### src/rtl/adc8_eoc_emulator_pkg.sv
// adc8_eoc_emulator_pkg: FSM state encodings and default timing shared by the ADC emulators.
package adc8_eoc_emulator_pkg;

    typedef enum logic [1:0] {
        IDLE   = 2'd0,
        CONV   = 2'd1,
        SETUP  = 2'd2,
        EOC_LO = 2'd3
    } state_t;

    localparam int DEF_N_BIT  = 8;
    localparam int DEF_T_CONV = 200;
    localparam int DEF_T_EOC  = 50;
    localparam int DEF_CNT_W  = 16;

    function automatic int max_int(input int a, input int b);
        return (a > b) ? a : b;
    endfunction

endpackage

### src/rtl/sync_edge_detect.sv
// sync_edge_detect: 2-FF synchronizer followed by a registered rising-edge pulse.
module sync_edge_detect (
    input  logic clk,
    input  logic rst_n,
    input  logic async_in,
    output logic rise
);

    logic meta, s1, s2;

    always_ff @(posedge clk) begin
        if (!rst_n) begin
            meta <= 1'b0;
            s1   <= 1'b0;
            s2   <= 1'b0;
            rise <= 1'b0;
        end else begin
            meta <= async_in;
            s1   <= meta;
            s2   <= s1;
            rise <= s1 & ~s2;
        end
    end

endmodule

### src/rtl/adc8_eoc_emulator.sv
// adc8_eoc_emulator: CONVST-triggered 8-bit ADC responder driving DATA and an active-low EOC pulse.
module adc8_eoc_emulator
    import adc8_eoc_emulator_pkg::*;
#(
    parameter int N_BIT  = DEF_N_BIT,
    parameter int T_CONV = DEF_T_CONV,
    parameter int T_EOC  = DEF_T_EOC,
    parameter int CNT_W  = DEF_CNT_W
) (
    input  logic             i_CLK,
    input  logic             i_RST,
    input  logic             i_CONVST,
    input  logic [N_BIT-1:0] i_sample,
    output logic [N_BIT-1:0] o_DATA,
    output logic             o_EOC,
    output logic             o_busy,
    output logic             o_overrun,
    output logic [CNT_W-1:0] o_conv_cnt
);

    localparam int TW = $clog2(max_int(T_CONV, T_EOC) + 1);

    state_t           state, state_n;
    logic [TW-1:0]    timer, timer_n;
    logic [N_BIT-1:0] smp, smp_n, data_n;
    logic [CNT_W-1:0] cnt_n;
    logic             eoc_n, busy_n, ovr_n, rise;

    sync_edge_detect u_sync (
        .clk      (i_CLK),
        .rst_n    (i_RST),
        .async_in (i_CONVST),
        .rise     (rise)
    );

    always_comb begin
        state_n = state;
        timer_n = timer;
        smp_n   = smp;
        data_n  = o_DATA;
        eoc_n   = o_EOC;
        busy_n  = o_busy;
        cnt_n   = o_conv_cnt;
        // Any edge outside IDLE, including the EOC_LO exit cycle, is dropped and flagged.
        ovr_n   = o_overrun | (rise && state != IDLE);
        case (state)
            IDLE: if (rise) begin
                state_n = CONV;
                smp_n   = i_sample;
                timer_n = TW'(T_CONV - 1);
                busy_n  = 1'b1;
            end
            CONV: if (timer == '0) begin
                state_n = SETUP;
                data_n  = smp;
            end else begin
                timer_n = timer - TW'(1);
            end
            SETUP: begin
                state_n = EOC_LO;
                eoc_n   = 1'b0;
                timer_n = TW'(T_EOC - 1);
            end
            EOC_LO: if (timer == '0) begin
                state_n = IDLE;
                eoc_n   = 1'b1;
                busy_n  = 1'b0;
                cnt_n   = o_conv_cnt + CNT_W'(1);
            end else begin
                timer_n = timer - TW'(1);
            end
            default: state_n = IDLE;
        endcase
    end

    always_ff @(posedge i_CLK) begin
        if (!i_RST) begin
            state      <= IDLE;
            timer      <= '0;
            smp        <= '0;
            o_DATA     <= '0;
            o_EOC      <= 1'b1;
            o_busy     <= 1'b0;
            o_overrun  <= 1'b0;
            o_conv_cnt <= '0;
        end else begin
            state      <= state_n;
            timer      <= timer_n;
            smp        <= smp_n;
            o_DATA     <= data_n;
            o_EOC      <= eoc_n;
            o_busy     <= busy_n;
            o_overrun  <= ovr_n;
            o_conv_cnt <= cnt_n;
        end
    end

endmodule
### config.mk
export PLATFORM = ihp-sg13g2
export DESIGN_NAME = adc8_eoc_emulator
export DESIGN_NICKNAME = d
export VERILOG_FILES = /design/src/rtl/adc8_eoc_emulator_pkg.sv /design/src/rtl/sync_edge_detect.sv /design/src/rtl/adc8_eoc_emulator.sv
export SDC_FILE = /design/constraint.sdc
export NUM_CORES = 1
export LEC_CHECK = 0
export ABC_CLOCK_PERIOD_IN_PS = 3300
export BUFFER_PORTS_ARGS = -buffer_cell sg13g2_buf_2
export CAP_MARGIN = 20
export CORE_UTILIZATION = 61
export DETAILED_ROUTE_END_ITERATION = 12
export GPL_ROUTABILITY_DRIVEN = 0
export PLACE_DENSITY = 0.88
export SETUP_SLACK_MARGIN = 0.05
export SKIP_CTS_REPAIR_TIMING = 1
export SLEW_MARGIN = 20
export SYNTH_ARGS = -nofsm -noshare
export SYNTH_HDL_FRONTEND = slang
export SYNTH_SLANG_ARGS = --single-unit
### constraint.sdc
create_clock -name i_CLK -period 3.3 [get_ports i_CLK]
set_clock_uncertainty 0.1 [all_clocks]
set_input_delay 0.165 -clock i_CLK [delete_from_list [all_inputs] [get_ports i_CLK]]
set_output_delay 0.165 -clock i_CLK [all_outputs]
set_load 0.01 [all_outputs]
==> results.tsv, run 1 <==
stage	metric	value	unit
sta	fin_hold_ws	0.01529	ns
die	fp.dieH	119.0	um
detailed_routing	wl_metal2	4.196	mm
worst_setup_path	r2r_slack	1.70	ns
detailed_routing	ant_nets	0	
placed_design	post-dp-hpwl	5.647	mm
placed_design	dp.cells	340	
clocking	htree_num_levels	3	
global_routing	first_global_vias	1993	
run	cap_violations	0	
placed_design	dpl_worst_slack	1.722	ns
power	ir_drop	1.554	mV
global_routing	grt-ovfl-total	0	
sta	rsz0062_at_grt	no	
sta	finalSetupTns	0	ns
sta	finalCritPeriodShare	48.43	%
clocking	clockBufferDepth	2	
worst_setup_path	path_class	flip-flop to flip-flop	
worst_setup_path	critPathSlowestCell	nand4_1	
worst_setup_path	crit_path_end_kind	flip-flop	
synthesis	synthTopCellsByArea	dfrbpq_1 56%, a21oi_1 5.7%, nand2_1 5.2%	
clocking	clk_latency	0.23	ns
worst_setup_path	cp_num_cells	5	
synthesis	ys_types	29	
die	well_tap_count	0	
global_routing	grt_first_pass_wirelength	12.30	mm
clocking	cts-buffers-inserted	9	
worst_setup_path	critical_path_buf_inv_count	1	
clocking	root_buffer	buf_4	
layout	layout.cells.non_filler	359	
sta	hold_violations	0	
synthesis	ys_seq_area_share	55.82	%
global_routing	antenna_found_initial	0	
synthesis	synthCells	252	
die	core_area	0.006630	sq mm
detailed_routing	wl_per_cell	20.72	um
hold_path	hold_start	i_sample[1]	
worst_setup_path	cp_max_fo	7	
synthesis	synth_top_area_share	55.82	%
worst_setup_path	crit_arrival	1.60	ns
detailed_routing	post-route-drc-count	0	
detailed_routing	dr_wl_metal4	297	um
sta	post-route-min-period	1.598	ns
detailed_routing	dr.pass1.iters	4	
sta	worstMarginPinSlew	0.4055	ns
hold_path	holdCritPathClass	input pin to flip-flop	
worst_setup_path	startpoint_type	flip-flop	
die	die_w	119.0	um
synthesis	syn-cell-area	0.004300	sq mm
sta	final-setup-viol-count	0	
power	p_total	1.176	mW
worst_setup_path	crit_family	simple AND/OR/NAND/NOR gates	
sta	timing.final.ws_setup	1.702	ns
sta	fmaxAchievable	625.7	MHz
detailed_routing	topRoutingLayerUsed	Metal4	
sta	slew_violations	0	
sta	slew_headroom	83.83	%
global_routing	grt_max_degree	9	
hold_path	whs_endpoint	smp[1]$_SDFFE_PN0P_	
worst_setup_path	r2r_end	o_conv_cnt[2]$_SDFFE_PN0P_	
hold_path	holdPathStages	3	
worst_setup_path	path_cells	buf_1 > nor4_2 > nand4_1 > or3_1 > a21oi_1	
power	p_per_area	226.9	mW/mm^2
worst_setup_path	max_stage_delay	0.44	ns
layout	layout_common_cells	49 x dfrbpq_1, 49 x tiehi, 37 x buf_2, 31 x nand2_1, 27 x a21oi_1	
detailed_routing	wirelength	7.438	mm
worst_setup_path	r2r-start	timer[4]$_SDFFE_PN0P_	
placed_design	io_buffer_count	37	
detailed_routing	vias	1946	
clocking	cts_tree	done	
clocking	path_clk_slew	0.05	ns
worst_setup_path	worstPathRequired	3.31	ns
layout	drive_gt1_share	13.65	%
synthesis	yosysWarnings	1	
detailed_routing	initialDrtViolationCount	152	
global_routing	grtUsageTotal	7.677	%
worst_setup_path	worstRegToRegCells	5	
layout	syn2layout_area_growth	20.51	%
die	io_pins	38	
detailed_routing	avgViaCountPerCell	5.421	
layout	antenna_cells	0	
die	start_util	64.86	%
layout	fin_nets	365	
detailed_routing	route.metal3.wl	2.945	mm
sta	drv_fanout	0	
synthesis	synth_area_per_cell	17.06	sq um
clocking	cts.sinks	49	
synthesis	ys_ff_latch	49	
synthesis	synth_top_cell_by_area	dfrbpq_1	
status	status	completed	
die	die_area	0.01415	sq mm
power	p_leak	118.3	nW
die	row_count	21	
layout	fillers	271	
## flip-flops by register name, indices dropped and copies added (netlist names)
register     count
o_conv_cnt      16
timer            8
u_sync.meta      1
state            2
o_EOC            1
u_sync.rise      1
smp              8
o_busy           1
u_sync.s2        1
o_DATA           8
o_overrun        1
u_sync.s1        1
## metal layers
| metal | up-vias | global-route usage (%) |
|---|---|---|
| Metal4 | 0 | 0.5037 |
| Metal3 | 48 | 11.33 |
| Metal2 | 821 | 20.01 |
| Metal1 | 1077 | - |
| Metal5 | - | 0 |
## area by class of cell
cell class / instances / area [sq um] / share of cell area [%]
tie: 49 / 355.6 / 6.863
clock inverter: 7 / 38.10 / 0.7353
timing repair buffer: 59 / 522.5 / 10.08
inverter: 11 / 59.88 / 1.155
multi-input combinational: 175 / 1675 / 32.32
clock buffer: 9 / 130.6 / 2.521
sequential: 49 / 2400 / 46.32
## worst max-delay path by stage
stage,start,slack [ns],endpoint
after floorplan,timer[4]$_SDFFE_PN0P_,1.96,o_conv_cnt[15]$_SDFFE_PN0P_
after global placement,timer[4]$_SDFFE_PN0P_,1.79,o_conv_cnt[1]$_SDFFE_PN0P_
after detailed placement,timer[4]$_SDFFE_PN0P_,1.72,o_conv_cnt[2]$_SDFFE_PN0P_
after CTS,timer[4]$_SDFFE_PN0P_,1.70,o_conv_cnt[2]$_SDFFE_PN0P_
after global routing,timer[4]$_SDFFE_PN0P_,1.55,o_conv_cnt[2]$_SDFFE_PN0P_
final,timer[4]$_SDFFE_PN0P_,1.70,o_conv_cnt[2]$_SDFFE_PN0P_
## metrics by stage
| stage | utilization [%] | instance area [sq um] |
|---|---|---|
| floorplan | - | 4648 |
| global placement | 74.88 | 4964 |
| detailed placement | 74.88 | 4964 |
| CTS | 77.42 | 5133 |
| global route | 78.16 | 5182 |
| finish | 78.16 | 5182 |
## logic make-up after synthesis
| kind of cell | Yosys count | synth area share, % |
|---|---|---|
| AND/OR/NAND/NOR | 116 | 25.06 |
| AO/OA/AOI/OAI | 53 | 11.69 |
| flip-flops | 49 | 55.82 |
| buffers and inverters | 27 | 5.063 |
| XOR/XNOR | 4 | 1.350 |
| multiplexers | 2 | 0.8439 |
| other | 1 | 0.1688 |
## worst register-to-register path: cells and delay by family (launching register included)
family / cells / stage delay, ns
flip-flops: 1 / 0.20
buffers and inverters: 1 / 0.13
AO/OA/AOI/OAI: 1 / 0.08
AND/OR/NAND/NOR: 3 / 0.97
## power breakdown
group          switching [mW]  internal, mW
Combinational          0.0664        0.0369
Clock                   0.129         0.107
Sequential             0.0128         0.824
Total                   0.209         0.967
## Yosys cell counts
library cell	count
nor4_1	4
nor2b_1	2
buf_8	2
xor2_1	1
buf_4	1
mux2_1	2
nand2_1	31
and3_1	1
dfrbpq_1	49
nand2b_1	3
a21oi_1	27
buf_2	1
and2_1	5
and4_1	1
a221oi_1	4
inv_1	11
nand3_1	24
nand3b_1	1
or4_2	1
nor2_1	16
nor3_1	8
or3_1	11
o21ai_1	22
buf_1	12
nor4_2	2
nand4_1	4
xnor2_1	3
tiehi	1
or4_1	2
Note: power is estimated with default switching activity, not from simulation.
==> inputs of run 2 (changes only) <==
ABC_CLOCK_PERIOD_IN_PS = 1400   (was 3300)
CORE_UTILIZATION = 51   (was 61)
PLACE_DENSITY = 0.78   (was 0.88)
clock period = 1.4 ns   (was 3.3 ns; I/O delays follow)
==> run 2 against run 1 <==
Sequential share of layout area shrank 2.3 points. Register-to-register slack got worse by 1.7 ns. Sequential power rose by 130%. First-iteration DRC count decreased by 7.2%. Combinational power rose to 2.9 times the previous value. Clock-buffer cell count unchanged. Global-route usage down 0.98 points. Design area grew 5.3%. Setup slack lost 1.7 ns. Non-clock buffer count increased by 25. Utilization is 9.4 points lower.
==> results.tsv, run 2 (same netlist as run 1, synthesis figures left out) <==
stage	metric	value	unit
die	fp.dieH	126.8	um
die	io_pins	38	
clocking	root_buffer	buf_4	
layout	antenna_cells	0	
sta	worstMarginPinSlew	0.2195	ns
sta	final-setup-viol-count	0	
run	cap_violations	0	
layout	regMostFlops	o_conv_cnt	
layout	regArea	0.002402	sq mm
worst_setup_path	startpoint_type	flip-flop	
global_routing	antenna_found_initial	0	
clocking	cts.sinks	49	
die	row_count	23	
layout	multi_input_area	0.001686	sq mm
layout	largest_reg_flops	16	
layout	fillers	416	
global_routing	grt_max_degree	9	
die	well_tap_count	0	
detailed_routing	post-route-drc-count	0	
status	status	completed	
detailed_routing	route.metal3.wl	3.229	mm
hold_path	holdCritPathClass	flip-flop to flip-flop	
power	p_leak	173.1	nW
global_routing	grt-ovfl-total	0	
sta	hold_violations	0	
clocking	clk_latency	0.23	ns
placed_design	io_buffer_count	37	
clocking	clockBufferDepth	2	
placed_design	post-dp-hpwl	5.743	mm
detailed_routing	wl_per_cell	20.35	um
die	die_area	0.01608	sq mm
die	core_area	0.007929	sq mm
power	p_per_area	519.5	mW/mm^2
worst_setup_path	cp_max_fo	6	
sta	drv_fanout	0	
detailed_routing	avgViaCountPerCell	5.419	
worst_setup_path	path_class	flip-flop to flip-flop	
sta	finalCritPeriodShare	96.78	%
detailed_routing	ant_nets	0	
clocking	cts-buffers-inserted	9	
detailed_routing	dr_wl_metal4	288	um
global_routing	grtUsageTotal	6.697	%
die	die_w	126.8	um
sta	finalSetupTns	0	ns
layout	drive_gt1_share	14.58	%
sta	slew_headroom	91.25	%
layout	layout_common_cells	49 x tiehi, 48 x dfrbpq_1, 41 x buf_2, 32 x buf_1, 31 x nand2_1	
die	start_util	54.23	%
sta	post-route-min-period	1.355	ns
detailed_routing	initialDrtViolationCount	141	
sta	rsz0062_at_grt	yes	
worst_setup_path	crit_arrival	1.37	ns
sta	fin_hold_ws	0.1302	ns
sta	slew_violations	0	
worst_setup_path	crit_path_end_kind	flip-flop	
layout	syn2layout_area_growth	26.84	%
worst_setup_path	worstPathRequired	1.41	ns
layout	fin_nets	390	
power	ir_drop	6.892	mV
layout	layout_commonest_cell	tiehi	
global_routing	first_global_vias	1990	
detailed_routing	wl_metal2	4.298	mm
clocking	cts_tree	done	
sta	fmaxAchievable	738.0	MHz
worst_setup_path	r2r_slack	0.05	ns
detailed_routing	vias	2081	
global_routing	grt_first_pass_wirelength	11.97	mm
clocking	path_clk_slew	0.05	ns
clocking	htree_num_levels	3	
detailed_routing	dr.pass1.iters	4	
detailed_routing	wirelength	7.816	mm
run 2: changes by cell type in the layout (fill, tap and decap cells not counted), sizes merged:
cell | before | now
buf | 65 | 83
dlygate4sd3 | 3 | 10
run 2: worst max-delay path, stage by stage, from the launching register on:
cell and delay (ns):
dfrbpq_1 0.21, or4_1 0.23, or4_1 0.28, nor3_1 0.21, mux2_1 0.21
run 2: report_power, final:
group / internal, mW / total [mW] / switching [mW]
clock network: 0.252 / 0.570 / 0.318
logic: 0.119 / 0.302 / 0.183
registers: 1.94 / 1.96 / 0.0206
run 2: final timing paths:
path	startpoint	cells after the start	to
max	timer[0]$_SDFFE_PN0P_	4	o_conv_cnt[15]$_SDFFE_PN0P_
min	u_sync.s2$_SDFF_PN0_	1	u_sync.rise$_SDFF_PN0_
max reg2reg	timer[0]$_SDFFE_PN0P_	4	o_conv_cnt[15]$_SDFFE_PN0P_
min reg2reg	u_sync.s2$_SDFF_PN0_	1	u_sync.rise$_SDFF_PN0_
run 2: stage by stage:
step | area [sq um] | instances | worst slack [ns] | total power [mW] | utilization, %
global route | 5454 | 384 | -0.01208 | 2.957 | 68.79
detailed placement | 5075 | 355 | -0.001423 | 2.259 | 64.00
finish | 5454 | 384 | 0.04505 | 2.834 | 68.79
global placement | 5075 | 355 | 0.04637 | 2.250 | 64.00
floorplan | 4648 | 300 | 0.05854 | 2.172 | -
CTS | 5244 | 371 | -0.02426 | 2.821 | 66.13
run 2: final cells by class:
| type | count | area share, % |
|---|---|---|
| timing repair buffer | 84 | 14.34 |
| inverter | 11 | 1.098 |
| tie | 49 | 6.520 |
| multi-input combinational | 175 | 30.90 |
| clock inverter | 7 | 0.6986 |
| sequential | 49 | 44.05 |
| clock buffer | 9 | 2.395 |
run 2: layer usage:
layer	up-vias	GRT usage, %	share of wire, %
Metal1	1130	-	-
Metal2	902	17.85	55
Metal3	49	9.897	41
Metal4	0	0	3.7
Metal5	-	0	0
==> inputs of run 3 (changes only) <==
CORE_MARGIN = 20   (was default)
==> run 3 against run 2 <==
Design area is essentially flat. Clock power shrank 2%. Clock-buffer cell count is the same. First-iteration DRC count shrank 19%. Critical path depth is the same. Setup slack gained 0.052 ns. Flip-flop and latch count is the same. Hold slack gained 0.0012 ns. Via count shrank 3.5%. Final cell count shrank 0.26%. Sequential power is essentially flat.
==> results.tsv, run 3 (same netlist as run 1, synthesis figures left out) <==
stage	metric	value	unit
status	status	completed	
global_routing	antenna_found_initial	0	
clocking	htree_num_levels	3	
clocking	clockBufferDepth	2	
die	well_tap_count	0	
clocking	root_buffer	buf_4	
die	row_count	23	
worst_setup_path	crit_path_end_kind	flip-flop	
power	p_per_area	516.4	mW/mm^2
worst_setup_path	cp_max_fo	6	
worst_setup_path	critPathSlowestCell	or4_1	
sta	worstMarginPinSlew	0.2234	ns
hold_path	hold_start	u_sync.s2$_SDFF_PN0_	
layout	post-route-cell-area	0.005450	sq mm
layout	antenna_cells	0	
layout	layout_common_cells	49 x tiehi, 47 x dfrbpq_1, 40 x buf_2, 31 x nand2_1, 30 x buf_1	
worst_setup_path	startpoint_type	flip-flop	
sta	finalCritPeriodShare	93.04	%
placed_design	post-dp-hpwl	5.781	mm
sta	finalSetupTns	0	ns
clocking	clk_latency	0.23	ns
global_routing	grtUsageTotal	6.040	%
sta	rsz0062_at_grt	no	
power	ir_drop	5.207	mV
worst_setup_path	max_stage_delay	0.28	ns
layout	fin_nets	389	
layout	regArea	0.002404	sq mm
worst_setup_path	r2r_end	o_conv_cnt[15]$_SDFFE_PN0P_	
sta	fmaxAchievable	767.7	MHz
sta	post-route-min-period	1.303	ns
die	core_area	0.007929	sq mm
power	p_leak	182.3	nW
detailed_routing	vias	2008	
hold_path	whs_endpoint	u_sync.rise$_SDFF_PN0_	
worst_setup_path	worstRegToRegCells	4	
detailed_routing	wl_per_cell	19.52	um
detailed_routing	post-route-drc-count	0	
die	io_pins	38	
run	cap_violations	0	
global_routing	first_global_vias	2017	
clocking	cts-buffers-inserted	9	
layout	fin_util	68.74	%
detailed_routing	ant_nets	0	
worst_setup_path	crit_arrival	1.32	ns
layout	fillers	383	
detailed_routing	dr.pass1.iters	4	
die	fp.dieH	131.8	um
layout	drive_gt1_share	14.88	%
sta	final-setup-viol-count	0	
clocking	cts_tree	done	
layout	layout_commonest_cell	tiehi	
sta	slew_violations	0	
worst_setup_path	path_cells	or4_1 > or4_1 > nor3_1 > mux2_1	
clocking	cts.sinks	49	
worst_setup_path	r2r-start	timer[0]$_SDFFE_PN0P_	
detailed_routing	avgViaCountPerCell	5.243	
placed_design	io_buffer_count	37	
hold_path	holdPathStages	1	
detailed_routing	wirelength	7.476	mm
worst_setup_path	crit_path_frequent_cell	or4_1	
hold_path	holdCritPathClass	flip-flop to flip-flop	
worst_setup_path	worstPathRequired	1.42	ns
die	start_util	54.23	%
sta	drv_fanout	0	
worst_setup_path	path_class	flip-flop to flip-flop	
placed_design	placed_area	0.005075	sq mm
die	die_area	0.01738	sq mm
worst_setup_path	r2r_slack	0.1	ns
layout	regMostFlops	o_conv_cnt	
global_routing	grt_max_degree	9	
layout	syn2layout_area_growth	26.75	%
detailed_routing	initialDrtViolationCount	114	
die	die_w	131.8	um
layout	multi_input_area	0.001675	sq mm
sta	slew_headroom	91.09	%
sta	hold_violations	0	
clocking	path_clk_slew	0.05	ns
global_routing	grt-ovfl-total	0	
power	p_total	2.815	mW
global_routing	grt_first_pass_wirelength	11.89	mm
layout	largest_reg_flops	16	
run 3: changes by cell type in the layout (fill, tap and decap cells not counted):
| cell | before | now |
|---|---|---|
| buf_1 | 32 | 30 |
| buf_2 | 41 | 40 |
| buf_4 | 10 | 12 |
| dfrbpq_1 | 48 | 47 |
| dfrbpq_2 | 1 | 2 |
| nor4_1 | 3 | 4 |
| nor4_2 | 3 | 2 |
run 3: worst max-delay path by stage:
stage	cells after the start	start	endpoint
after floorplan	6	timer[4]$_SDFFE_PN0P_	o_conv_cnt[15]$_SDFFE_PN0P_
after global placement	5	timer[4]$_SDFFE_PN0P_	o_conv_cnt[8]$_SDFFE_PN0P_
final	4	timer[0]$_SDFFE_PN0P_	o_conv_cnt[15]$_SDFFE_PN0P_
after CTS	5	timer[6]$_SDFFE_PN0P_	o_DATA[2]$_SDFFE_PN0P_
after global routing	6	timer[6]$_SDFFE_PN0P_	o_conv_cnt[1]$_SDFFE_PN0P_
after detailed placement	5	timer[6]$_SDFFE_PN0P_	o_DATA[2]$_SDFFE_PN0P_
run 3: report_power, final:
part | total (mW) | switching [mW] | internal [mW]
Clock | 0.560 | 0.308 | 0.252
Sequential | 1.97 | 0.0228 | 1.94
Combinational | 0.289 | 0.170 | 0.119
run 3: worst max-delay path: cells and delay by family (launching register included):
| family | cells | cell delay, ns |
|---|---|---|
| and+or+nand+nor | 3 | 0.70 |
| muxes | 1 | 0.20 |
| DFF | 1 | 0.21 |
run 3: layer usage:
metal | wire, um | vias up | GRT usage [%]
Metal2 | 4302 | 860 | 16.01
Metal3 | 3059 | 20 | 9.034
Metal5 | 0 | - | 0
Metal4 | 114 | 0 | 0
Metal1 | - | 1128 | -
run 3: cell type report:
type,count,area share [%]
Sequential cell,49,44.11
Timing Repair Buffer,83,14.45
Tie cell,49,6.525
Clock inverter,7,0.6991
Inverter,11,1.099
Clock buffer,9,2.397
Multi-Input combinational cell,175,30.73
run 3: metrics by stage:
| stage | hold WS [ns] | worst slack [ns] | cells |
|---|---|---|---|
| 4_1_cts | -0.1106 | 0.02677 | 370 |
| 3_3_place_gp | 0.1189 | 0.06755 | 354 |
| 5_1_grt | 0.1426 | 0.05209 | 383 |
| 3_5_place_dp | 0.1227 | 0.03893 | 354 |
| 2_1_floorplan | 0.06128 | 0.05854 | 300 |
| 6_report | 0.1314 | 0.09746 | 383 |
